The PDK used here is IHP SG13G2 with a modified .lib file: the timing, capacitance and power values were changed, while the .lef, .gds and wire RC files are unchanged. All results below are for the modified .lib, and differ from what the original PDK gives.

File: src/rtl/div_pkg.sv
// Shared types and sizing for the sequential unsigned divider family.
package div_pkg;

   localparam int DIV_DW = 8;
   localparam int DIV_NW = 2 * DIV_DW;
   localparam int DIV_CW = $clog2(DIV_NW);

   typedef enum logic [1:0] {
      S_IDLE = 2'd0,
      S_BUSY = 2'd1,
      S_DONE = 2'd2
   } div_state_t;

endpackage

File: src/rtl/div_restore_step.sv
// One restoring-division step: shift the next dividend bit into the partial
// remainder, subtract the divisor when it fits, and report the quotient bit.
module div_restore_step #(
   parameter int DW = 8
) (
   input  logic [DW:0]   p_in,
   input  logic          bit_in,
   input  logic [DW-1:0] divisor,
   output logic [DW:0]   p_out,
   output logic          q_bit
);

   // Compare on the full shifted value so a caller that lets P[DW] be set
   // still gets a correct decision; the result always fits back in DW+1 bits.
   assign q_bit = ({p_in, bit_in} >= {2'b00, divisor});
   assign p_out = q_bit ? (DW+1)'({p_in, bit_in} - {2'b00, divisor})
                        : (DW+1)'({p_in, bit_in});

endmodule

File: src/rtl/unsigned_seq_divider_16by8.sv
// Iterative restoring divider, NW-bit dividend by DW-bit divisor, one quotient
// bit per cycle behind a valid/ready handshake with a single op in flight.
//
// state  | meaning
// S_IDLE | ready for operands
// S_BUSY | shifting out quotient bits, counter counts down to 0
// S_DONE | result held on outputs until the consumer takes it
module unsigned_seq_divider_16by8
   import div_pkg::*;
#(
   parameter  int DW = DIV_DW,
   localparam int NW = 2 * DW,
   localparam int CW = $clog2(NW)
) (
   input  logic          clk,
   input  logic          rst_n,
   input  logic          in_valid,
   output logic          in_ready,
   input  logic [NW-1:0] dividend,
   input  logic [DW-1:0] divisor,
   output logic          out_valid,
   input  logic          out_ready,
   output logic [NW-1:0] quotient,
   output logic [DW-1:0] remainder,
   output logic          div_by_zero
);

   div_state_t    state;
   div_state_t    state_nxt;
   logic [CW-1:0] cnt;
   logic [DW:0]   p_q;
   logic [DW:0]   p_nxt;
   logic [NW-1:0] dq;
   logic [NW-1:0] dq_nxt;
   logic [DW-1:0] dvs;
   logic          q_bit;

   div_restore_step #(.DW(DW)) u_step (
      .p_in    (p_q),
      .bit_in  (dq[NW-1]),
      .divisor (dvs),
      .p_out   (p_nxt),
      .q_bit   (q_bit)
   );

   // Dividend bits leave at the MSB while quotient bits enter at the LSB,
   // so after NW steps the register holds the full quotient.
   assign dq_nxt = {dq[NW-2:0], q_bit};

   // State register.
   always_ff @(posedge clk or negedge rst_n) begin
      if (!rst_n) begin
         state <= S_IDLE;
      end else begin
         state <= state_nxt;
      end
   end

   // Next-state logic.
   always_comb begin
      state_nxt = state;
      case (state)
         S_IDLE: begin
            if (in_valid) begin
               state_nxt = (divisor == '0) ? S_DONE : S_BUSY;
            end
         end
         S_BUSY: begin
            if (cnt == '0) begin
               state_nxt = S_DONE;
            end
         end
         S_DONE: begin
            if (out_ready) begin
               state_nxt = S_IDLE;
            end
         end
         default: state_nxt = S_IDLE;
      endcase
   end

   // Handshake outputs; no accept while a result is still waiting.
   always_comb begin
      in_ready  = 1'b0;
      out_valid = 1'b0;
      case (state)
         S_IDLE:  in_ready  = 1'b1;
         S_DONE:  out_valid = 1'b1;
         default: ;
      endcase
   end

   // Operand capture, iteration datapath, step counter and result register.
   always_ff @(posedge clk or negedge rst_n) begin
      if (!rst_n) begin
         cnt         <= '0;
         p_q         <= '0;
         dq          <= '0;
         dvs         <= '0;
         quotient    <= '0;
         remainder   <= '0;
         div_by_zero <= 1'b0;
      end else begin
         case (state)
            S_IDLE: begin
               if (in_valid) begin
                  dvs <= divisor;
                  dq  <= dividend;
                  p_q <= '0;
                  cnt <= CW'(NW - 1);
                  if (divisor == '0) begin
                     quotient    <= '1;
                     remainder   <= dividend[DW-1:0];
                     div_by_zero <= 1'b1;
                  end
               end
            end
            S_BUSY: begin
               p_q <= p_nxt;
               dq  <= dq_nxt;
               if (cnt == '0) begin
                  quotient    <= dq_nxt;
                  remainder   <= p_nxt[DW-1:0];
                  div_by_zero <= 1'b0;
               end else begin
                  cnt <= cnt - 1'b1;
               end
            end
            default: ;
         endcase
      end
   end

endmodule

File: config.mk
export PLATFORM = ihp-sg13g2
export DESIGN_NAME = unsigned_seq_divider_16by8
export DESIGN_NICKNAME = d
export VERILOG_FILES = /design/src/rtl/div_pkg.sv /design/src/rtl/div_restore_step.sv /design/src/rtl/unsigned_seq_divider_16by8.sv
export SDC_FILE = /design/constraint.sdc
export NUM_CORES = 1
export LEC_CHECK = 0
export BUFFER_PORTS_ARGS = -buffer_cell sg13g2_buf_2
export CAP_MARGIN = 20
export CORE_AREA = 18 18 138 153
export DETAILED_ROUTE_END_ITERATION = 6
export DIE_AREA = 0 0 156 171
export LIB_FILES = /design/modified/sg13g2_stdcell_typ_1p20V_25C.lib
export PLACE_DENSITY = 0.66
export SKIP_CTS_REPAIR_TIMING = 1
export SYNTH_ARGS = -nofsm -noshare
export SYNTH_HDL_FRONTEND = slang
export SYNTH_SLANG_ARGS = --single-unit
File: constraint.sdc
create_clock -name clk -period 1.6 [get_ports clk]
set_input_delay 0.24 -clock clk [delete_from_list [all_inputs] [get_ports clk]]
set_output_delay 0.24 -clock clk [all_outputs]
set_load 0.01 [all_outputs]
File: ihp-sg13g2_excerpts/config.mk
# Some lines of ihp-sg13g2/config.mk
# The design's config.mk overrides what is set with ?=.
export DONT_USE_CELLS += \
sg13g2_lgcp_1 \
sg13g2_sighold \
sg13g2_slgcp_1 \
sg13g2_dfrbp_2
export IO_PLACER_V ?= Metal2
export IO_PLACER_H ?= Metal3
export MIN_ROUTING_LAYER    ?= Metal2
export MAX_ROUTING_LAYER    ?= Metal5
File: ihp-sg13g2_excerpts/tech.lef
# Some lines of ihp-sg13g2/lef/sg13g2_tech.lef
LAYER Metal1
  TYPE ROUTING ;
  DIRECTION HORIZONTAL ;
  PITCH 0.42 ;
  WIDTH 0.16 ;
END Metal1
LAYER Metal2
  TYPE ROUTING ;
  DIRECTION VERTICAL ;
  PITCH 0.48 ;
  WIDTH 0.20 ;
END Metal2
LAYER Metal3
  TYPE ROUTING ;
  DIRECTION HORIZONTAL ;
  PITCH 0.42 ;
  WIDTH 0.20 ;
END Metal3
LAYER Metal4
  TYPE ROUTING ;
  DIRECTION VERTICAL ;
  PITCH 0.48 ;
  WIDTH 0.20 ;
END Metal4
LAYER Metal5
  TYPE ROUTING ;
  DIRECTION HORIZONTAL ;
  PITCH 0.42 ;
  WIDTH 0.20 ;
END Metal5
# Some lines of ihp-sg13g2/lef/sg13g2_stdcell.lef
SITE CoreSite
  CLASS CORE ;
  SIZE 0.48 BY 3.78 ;
END CoreSite
File: ihp-sg13g2_excerpts/setRC.tcl
# Some lines of ihp-sg13g2/setRC.tcl
# Resistance in kohm and capacitance in pF, per um of wire. Final timing uses extracted values instead.
set_layer_rc -layer Metal2 -resistance 2.53519E-03 -capacitance 1.69121E-04
set_layer_rc -layer Metal3 -resistance 1.54329E-03 -capacitance 1.82832E-04
set_layer_rc -layer Metal4 -resistance 6.31424E-04 -capacitance 1.66454E-04
set_layer_rc -layer Metal5 -resistance 6.84051E-04 -capacitance 8.57431E-05
set_wire_rc -signal -resistance 2.07259E-03 -capacitance 1.73072E-04
set_wire_rc -clock -resistance 2.48603E-03 -capacitance 1.44812E-04
File: ihp-sg13g2_excerpts/modified/cells.lib
/* modified .lib: these are not the original PDK's values */
/* Excerpt of the modified library that the flow read. It holds, for a selection of cell families,
   the type with the most total area after synthesis. Some cells of the worst setup path after
   synthesis are included. Delay tables are given for some arcs of that path, cut to the rows and
   columns near its slews and loads. Where several tables fit an arc's edges, the slowest sets its
   delay; tables that set no delay on this path are left out. The other tables are samples, cut to
   their first index points. Other cells, attributes and tables are omitted. */
/* /design/modified/sg13g2_stdcell_typ_1p20V_25C.lib (modified) */
library (sg13g2_stdcell_typ_1p20V_25C) {
  delay_model : table_lookup;
  capacitive_load_unit (1,pf);
  leakage_power_unit : "1pW";
  time_unit : "1ns";
  voltage_unit : "1V";
  nom_voltage : 1.2;
  power_lut_template (POWER_7x7ds1) {
    variable_1 : input_transition_time;
    variable_2 : total_output_net_capacitance;
  }
  lu_table_template (TIMING_DELAY_7x7ds1) {
    variable_1 : input_net_transition;
    variable_2 : total_output_net_capacitance;
  }
  power_lut_template (passive_POWER_7x1ds1) {
    variable_1 : input_transition_time;
  }
  cell (sg13g2_a21oi_1) {
    area : 9.072;
    cell_leakage_power : 177.439;
    pin (Y) {
      direction : "output";
      function : "!((A1*A2)+B1)";
      max_capacitance : 0.3;
      internal_power () {
        related_pin : "B1";
        rise_power (POWER_7x7ds1) {
          index_1 ("0.0186, 0.0966");
          index_2 ("0.001, 0.0234");
          values ( \
            "0.00238116, 0.00285625", \
            "0.00231805, 0.00259201" \
          );
        }
      }
    }
    pin (A1) {
      direction : "input";
      capacitance : 0.00241114;
    }
    pin (A2) {
      direction : "input";
      capacitance : 0.00243959;
    }
    pin (B1) {
      direction : "input";
      capacitance : 0.00230263;
    }
  }
  cell (sg13g2_a22oi_1) {
    area : 10.8486;
    pin (Y) {
      direction : "output";
      function : "!((A1*A2)+(B1*B2))";
      max_capacitance : 0.3;
      timing () {
        related_pin : "A1";
        timing_sense : negative_unate;
        timing_type : combinational;
        when : "(A2 * B1)";
        cell_fall (TIMING_DELAY_7x7ds1) {
          index_1 ("0.0966, 0.174, 0.3294");
          index_2 ("0.001, 0.0234, 0.039");
          values ( \
            "0.0798905, 0.190794, 0.258621", \
            "0.10129, 0.230075, 0.301316", \
            "0.131422, 0.292758, 0.375492" \
          );
        }
      }
    }
    pin (A1) {
      direction : "input";
      capacitance : 0.00248289;
    }
    pin (A2) {
      direction : "input";
      capacitance : 0.00247655;
    }
    pin (B1) {
      direction : "input";
      capacitance : 0.0024303;
    }
    pin (B2) {
      direction : "input";
      capacitance : 0.00241231;
    }
  }
  cell (sg13g2_and2_1) {
    area : 9.072;
    cell_leakage_power : 165.132;
    pin (X) {
      direction : "output";
      function : "(A*B)";
      max_capacitance : 0.3;
      timing () {
        related_pin : "A";
        timing_sense : positive_unate;
        timing_type : combinational;
        cell_rise (TIMING_DELAY_7x7ds1) {
          index_1 ("0.0186, 0.0966");
          index_2 ("0.001, 0.0234");
          values ( \
            "0.0397785, 0.0810492", \
            "0.0590923, 0.100947" \
          );
        }
      }
    }
    pin (A) {
      direction : "input";
      capacitance : 0.00203405;
    }
    pin (B) {
      direction : "input";
      capacitance : 0.0020289;
    }
  }
  cell (sg13g2_buf_1) {
    area : 7.2576;
    cell_leakage_power : 102.595;
    pin (X) {
      direction : "output";
      function : "A";
      max_capacitance : 0.3;
    }
    pin (A) {
      direction : "input";
      capacitance : 0.00248973;
    }
  }
  cell (sg13g2_buf_4) {
    area : 14.5152;
    pin (X) {
      direction : "output";
      function : "A";
      max_capacitance : 1.2;
      timing () {
        related_pin : "A";
        timing_sense : positive_unate;
        timing_type : combinational;
        cell_fall (TIMING_DELAY_7x7ds1) {
          index_1 ("0.0186, 0.0966, 0.174");
          index_2 ("0.001, 0.0936, 0.156");
          values ( \
            "0.0380912, 0.0772541, 0.098856", \
            "0.0609055, 0.100684, 0.122381", \
            "0.0759602, 0.117011, 0.138689" \
          );
        }
      }
    }
    pin (A) {
      direction : "input";
      capacitance : 0.00407237;
    }
  }
  cell (sg13g2_dfrbpq_1) {
    area : 48.9888;
    cell_leakage_power : 694.302;
    pin (Q) {
      direction : "output";
      function : "IQ";
      max_capacitance : 0.3;
      timing () {
        related_pin : "CLK";
        timing_sense : non_unate;
        timing_type : rising_edge;
        cell_rise (TIMING_DELAY_7x7ds1) {
          index_1 ("0.0186, 0.0966");
          index_2 ("0.001, 0.0234, 0.039");
          values ( \
            "0.118797, 0.168383, 0.201303", \
            "0.147351, 0.197374, 0.230382" \
          );
        }
      }
    }
    pin (CLK) {
      direction : "input";
      capacitance : 0.00307434;
      internal_power () {
        rise_power (passive_POWER_7x1ds1) {
          index_1 ("0.0186, 0.0966, 0.174");
          values ( \
            "0.0129248, 0.0124728, 0.0125037" \
          );
        }
      }
    }
    pin (D) {
      direction : "input";
      capacitance : 0.00157578;
    }
    pin (RESET_B) {
      direction : "input";
      capacitance : 0.00564619;
    }
    ff (IQ,IQN) {
      clear : "RESET_B'";
      clocked_on : "CLK";
      next_state : "D";
    }
  }
  cell (sg13g2_inv_1) {
    area : 5.4432;
    cell_leakage_power : 68.0435;
    pin (Y) {
      direction : "output";
      function : "!(A)";
      max_capacitance : 0.3;
      timing () {
        related_pin : "A";
        timing_sense : negative_unate;
        timing_type : combinational;
        cell_rise (TIMING_DELAY_7x7ds1) {
          index_1 ("0.0186, 0.0966");
          index_2 ("0.001, 0.0234");
          values ( \
            "0.0211816, 0.0874438", \
            "0.0410284, 0.1312" \
          );
        }
      }
    }
    pin (A) {
      direction : "input";
      capacitance : 0.00249468;
    }
  }
  cell (sg13g2_mux2_1) {
    area : 18.144;
    cell_leakage_power : 317.777;
    pin (X) {
      direction : "output";
      function : "(!S*A0)+(S*A1)";
      max_capacitance : 0.3;
      timing () {
        related_pin : "A0";
        timing_sense : positive_unate;
        timing_type : combinational;
        cell_rise (TIMING_DELAY_7x7ds1) {
          index_1 ("0.0186, 0.0966, 0.174");
          index_2 ("0.001, 0.0234");
          values ( \
            "0.0598771, 0.1134", \
            "0.0867929, 0.140568", \
            "0.105109, 0.159561" \
          );
        }
      }
    }
    pin (A0) {
      direction : "input";
      capacitance : 0.00286397;
    }
    pin (A1) {
      direction : "input";
      capacitance : 0.00297115;
    }
    pin (S) {
      direction : "input";
      capacitance : 0.00520182;
    }
  }
  cell (sg13g2_nand2_1) {
    area : 7.2576;
    cell_leakage_power : 76.3709;
    pin (Y) {
      direction : "output";
      function : "!(A*B)";
      max_capacitance : 0.3;
    }
    pin (A) {
      direction : "input";
      capacitance : 0.00300137;
    }
    pin (B) {
      direction : "input";
      capacitance : 0.00309724;
    }
  }
  cell (sg13g2_nand2b_1) {
    area : 9.072;
    pin (Y) {
      direction : "output";
      function : "!(!A_N*B)";
      max_capacitance : 0.3;
      timing () {
        related_pin : "A_N";
        timing_sense : positive_unate;
        timing_type : combinational;
        cell_rise (TIMING_DELAY_7x7ds1) {
          index_1 ("0.0186, 0.0966, 0.174");
          index_2 ("0.001, 0.0234");
          values ( \
            "0.051569, 0.116387", \
            "0.0845867, 0.14997", \
            "0.10541, 0.171392" \
          );
        }
      }
    }
    pin (A_N) {
      direction : "input";
      capacitance : 0.00233187;
    }
    pin (B) {
      direction : "input";
      capacitance : 0.00314638;
    }
  }
  cell (sg13g2_nor2_1) {
    area : 7.2576;
    cell_leakage_power : 87.8989;
    pin (Y) {
      direction : "output";
      function : "!(A+B)";
      max_capacitance : 0.3;
    }
    pin (A) {
      direction : "input";
      capacitance : 0.00322312;
    }
    pin (B) {
      direction : "input";
      capacitance : 0.0030942;
    }
  }
  cell (sg13g2_nor2_2) {
    area : 10.8864;
    pin (Y) {
      direction : "output";
      function : "!(A+B)";
      max_capacitance : 0.3;
      timing () {
        related_pin : "A";
        timing_sense : negative_unate;
        timing_type : combinational;
        cell_rise (TIMING_DELAY_7x7ds1) {
          index_1 ("0.0186, 0.0966");
          index_2 ("0.0234, 0.039");
          values ( \
            "0.069032, 0.098514", \
            "0.0889837, 0.118983" \
          );
        }
      }
    }
    pin (A) {
      direction : "input";
      capacitance : 0.00615152;
    }
    pin (B) {
      direction : "input";
      capacitance : 0.00594058;
    }
  }
  cell (sg13g2_o21ai_1) {
    area : 9.072;
    cell_leakage_power : 168.431;
    pin (Y) {
      direction : "output";
      function : "!((A1+A2)*B1)";
      max_capacitance : 0.3;
      timing () {
        related_pin : "A1";
        timing_sense : negative_unate;
        timing_type : combinational;
        cell_fall (TIMING_DELAY_7x7ds1) {
          index_1 ("0.0186, 0.0966, 0.174");
          index_2 ("0.001, 0.0234");
          values ( \
            "0.0472696, 0.144212", \
            "0.0746764, 0.180086", \
            "0.0916837, 0.210424" \
          );
        }
      }
      internal_power () {
        related_pin : "B1";
        rise_power (POWER_7x7ds1) {
          index_1 ("0.0186, 0.0966");
          index_2 ("0.001, 0.0234");
          values ( \
            "0.0024166, 0.00314943", \
            "0.00219775, 0.00281263" \
          );
        }
      }
    }
    pin (A1) {
      direction : "input";
      capacitance : 0.00296696;
    }
    pin (A2) {
      direction : "input";
      capacitance : 0.00293973;
    }
    pin (B1) {
      direction : "input";
      capacitance : 0.00282447;
    }
  }
  cell (sg13g2_or3_1) {
    area : 12.7008;
    cell_leakage_power : 141.431;
    pin (X) {
      direction : "output";
      function : "(A+B+C)";
      max_capacitance : 0.3;
      timing () {
        related_pin : "A";
        timing_sense : positive_unate;
        timing_type : combinational;
        cell_rise (TIMING_DELAY_7x7ds1) {
          index_1 ("0.0186, 0.0966, 0.174");
          index_2 ("0.001, 0.0234");
          values ( \
            "0.0438984, 0.089894", \
            "0.0717006, 0.117964", \
            "0.0906025, 0.137609" \
          );
        }
      }
    }
    pin (A) {
      direction : "input";
      capacitance : 0.00290554;
    }
    pin (B) {
      direction : "input";
      capacitance : 0.00283095;
    }
    pin (C) {
      direction : "input";
      capacitance : 0.00269145;
    }
  }
  cell (sg13g2_xnor2_1) {
    area : 14.5152;
    cell_leakage_power : 346.685;
    pin (Y) {
      direction : "output";
      function : "!(A^B)";
      max_capacitance : 0.3;
      timing () {
        related_pin : "A";
        timing_sense : non_unate;
        timing_type : combinational;
        cell_rise (TIMING_DELAY_7x7ds1) {
          index_1 ("0.0186, 0.0966");
          index_2 ("0.001, 0.0234");
          values ( \
            "0.0315497, 0.108121", \
            "0.0475239, 0.126778" \
          );
        }
      }
    }
    pin (A) {
      direction : "input";
      capacitance : 0.00601532;
    }
    pin (B) {
      direction : "input";
      capacitance : 0.00544449;
    }
  }
}
Results with the modified .lib:
# == Cells and area after synthesis, for the excerpt's cell types ==
# synth_cells_by_type
cell_type,n,area_um2
dfrbpq_1,64,3135.3
o21ai_1,64,580.6
a21oi_1,33,299.4
nand2_1,40,290.3
mux2_1,12,217.7
inv_1,32,174.2
nor2_1,24,174.2
a22oi_1,16,173.6
buf_1,18,130.6
and2_1,13,117.9
xnor2_1,7,101.6
nand2b_1,10,90.7
or3_1,3,38.1
buf_4,1,14.5
nor2_2,1,10.9
other types (14),58,642.3
total,396,6191.9

# == Worst setup path after synthesis, arc by arc ==
# Ideal clock, no wire load.
# synth_launch
path_kind,flip-flop to flip-flop
launch_clock_arrival_ns,0.0000
# synth_arcs
cell_type,pins,edge_in_out,input_transition_ns,fanout,load_pF,arc_delay_ns,out_arrival_ns
dfrbpq_1,CLK to Q,rise to rise,0.0000,7,0.0215,0.1573,0.1573
nand2b_1,A_N to Y,rise to rise,0.0728,2,0.0049,0.0860,0.2433
a221oi_1,B2 to Y,rise to fall,0.0385,1,0.0039,0.0736,0.3168
buf_4,A to X,fall to fall,0.0774,6,0.0219,0.0643,0.3811
nor2_2,A to Y,fall to rise,0.0204,7,0.0236,0.0699,0.4510
o21ai_1,A1 to Y,rise to fall,0.0788,2,0.0053,0.0883,0.5394
a221oi_1,B1 to Y,fall to rise,0.0576,6,0.0153,0.2498,0.7892
a22oi_1,A1 to Y,rise to fall,0.2702,2,0.0053,0.1487,0.9379
a22oi_1,B2 to Y,fall to rise,0.1045,1,0.0016,0.0862,1.0241
# synth_path_end
arrival_time_ns,1.0241
required_ns,1.5014
path_slack_ns,0.4773

Results with the modified .lib:
==> reports/results.tsv <==
stage	metric	value	unit
die	Die H	171	um
synthesis	largest family of logic cells by synthesized area	simple AND/OR/NAND/NOR gates	
die	# Taps	0	
die	die width	156	um
die	num rows	35	
layout	Core Util, Final	45.51	%
power_and_ir_drop	maximum vdd ir drop	19.13	mV
hold_path	worst hold path class	input pin to asynchronous set/reset pin	
clock_network	# clock sinks	64	
synthesis	register area share after synthesis	50.63	%
synthesis	mapped cell area	0.006193	mm^2
placement	I/O Buffers	54	
synthesis	cell count after synthesis	396	
sta	endpoints failing setup	0	
clock_network	CTS tree	done	
worst_setup_path	CP arrival	1.42	ns
die	Top Ports	55	
worst_setup_path	worst-path fanout max	6	
worst_setup_path	cells on worst reg2reg path	7	
layout	synth-to-layout area growth	16.20	%
worst_setup_path	critical path class	flip-flop to flip-flop	
status	failing checks	max-fanout violations	
clock_network	clk buf depth	2	
synthesis	Mapped Nets	424	
placement	placed inst area	0.006804	mm^2
layout	most frequent cells in the layout	64 x o21ai_1, 64 x dfrbpq_1, 55 x buf_2	
sta	Final Max Slew Viols	0	
synthesis	Syn. warnings	1	
sta	Hold WS	0.1791	ns
layout	share of layout cells above drive strength 1	16.08	%
synthesis	post-synthesis compound-gate area fraction	18.77	%
detailed_routing	Via Count	2944	
clock_network	CTS Root Cell	buf_4	
sta	worst setup margin	0.2709	ns
die	starting density of the core	39.16	%
sta	Final min period	1.329	ns
sta	setup TNS	0	ns
worst_setup_path	crit end category	flip-flop	
layout	design area	0.007196	mm^2
global_routing	all-layer global routing usage	6.201	%
global_routing	vias in the first global route	3009	
sta	Clock Skew	0.004298	ns
global_routing	first-pass GRT wire length	18540	um
clock_network	worst skew pair latency	0.20	ns
power_and_ir_drop	Pleak	913.6	nW
worst_setup_path	reg2reg start	dvs[3]	
detailed_routing	detailed-route wire length	11730	um
layout	non-filler cells in the finished layout	485	
layout	n_diodes	0	
global_routing	largest net degree at the start of global routing	17	
synthesis	XOR/XNOR Fraction of Synth Area	2.344	%
placement	post-DP HPWL	9296	um
detailed_routing	WL/cell	24.18	um
sta	Worst Max-Slew Pin Slew	0.3106	ns
placement	GP Congestion	0.4831	
flow_run	# Max-Cap Violations	0	
detailed_routing	# DRC	0	
power_and_ir_drop	Total Power Consumption	9.035	mW
die	core area	0.01581	mm^2
die	die area	0.02668	mm^2
synthesis	count of cell types in the netlist	29	
synthesis	multiplexer share of the synthesized area	3.516	%
layout	Nets	515	
sta	f_max	752.4	MHz
sta	unrepaired setup endpoints after global routing	no	
clock_network	CTS clk-pin slew, worst paths	0.02	ns
sta	max_slew headroom	87.61	%
sta	Hold Violations, Final	0	
worst_setup_path	R2R Path End	remainder[6]	
synthesis	simple-gate share of the synthesized area	19.28	%
placement	DP Worst Slack	0.2955	ns
worst_setup_path	Worst EP required	1.70	ns
synthesis	Seq cells post-synth	64	
sta	max-fanout violation count	1	
status	status	finished, violations left	
detailed_routing	Final ANT Viol Nets	0	
worst_setup_path	element type at the critical path start	flip-flop	
detailed_routing	Vias/cell	6.070	
clock_network	TritonCTS Buffers	17	
detailed_routing	first drt pass iteration count	4	
power_and_ir_drop	pwr dens	1256	mW/mm^2
sta	Final period util	83.07	%
detailed_routing	Starting DRT DRC Count	206	
worst_setup_path	R2R Setup Slk	0.27	ns
global_routing	initial antenna violation count	0	
placement	Cells after DPL	468	
synthesis	Syn Area/Cell	15.64	um^2
global_routing	grt ovf	0	
layout	FILL cells	960	
clock_network	H-tree levels	4	
==> layout make-up <==
cell class	count	area, um^2	area share, %
Sequential cell	64	3135	43.57
Multi-Input combinational cell	279	2720	37.80
Timing Repair Buffer	93	774.7	10.77
Clock buffer	17	391.9	5.446
Inverter	32	174.2	2.421
==> cells by family (layout without fill, tap and decap cells) <==
group                     Yosys count  count (layout)
and+or+nand+nor                   136             136
AOI/OAI and AO/OA                 121             121
muxes                              12              12
DFF                                64              64
xor gates and xnor gates           10              10
buffers and inverters              53             142
==> how the worst max path moves through the flow <==
stage | from | to
3_3_place_gp | dvs[3] | remainder[4]
3_5_place_dp | dvs[3] | remainder[6]
2_1_floorplan | p_q[0] | remainder[3]
6_report | dvs[3] | remainder[6]
4_1_cts | dvs[3] | remainder[6]
5_1_grt | dvs[3] | remainder[4]
==> registers in the layout (all words and copies together), names as in the netlist <==
name         count
dq              16
div_by_zero      1
p_q              9
dvs              8
state            2
quotient        16
cnt              4
remainder        8
==> routing by layer <==
metal   up-vias  GRT usage, %  routed length, um
Metal4        0             0                117
Metal3       43         10.11               5449
Metal1     1586             -                  -
Metal2     1315         15.26               6162
Metal5        -             0                  0
==> critical path, cell delays in order (launching register included) <==
cell and delay, ns:
dfrbpq_1 0.18, nor2b_1 0.04, o21ai_1 0.24, nand2_1 0.18
a221oi_1 0.27, a21oi_1 0.15, xnor2_1 0.07, a22oi_1 0.09
==> cell usage after synthesis (all sizes together) <==
library cell	count	area share, %
dfrbpq	64	51
o21ai	64	9.4
nand2	40	4.7
a21oi	33	4.8
inv	32	2.8
nor2	25	3.0
buf	21	2.6
a22oi	16	2.8
nor2b	15	2.3
and2	13	1.9
nand2b	13	2.2
mux2	12	3.5
nor4	9	1.8
xnor2	7	1.6
nand3	6	0.88
a21o	4	0.82
a221oi	4	0.94
nor3	4	0.59
and3	3	0.62
nand4	3	0.53
or3	3	0.62
xor2	3	0.70
or2	2	0.29
==> power breakdown <==
group | internal [mW] | switching (mW)
sequential | 3.79 | 0.384
combinational | 1.58 | 1.54
clock | 1.28 | 0.461
Power figures use the tool's default switching activity.
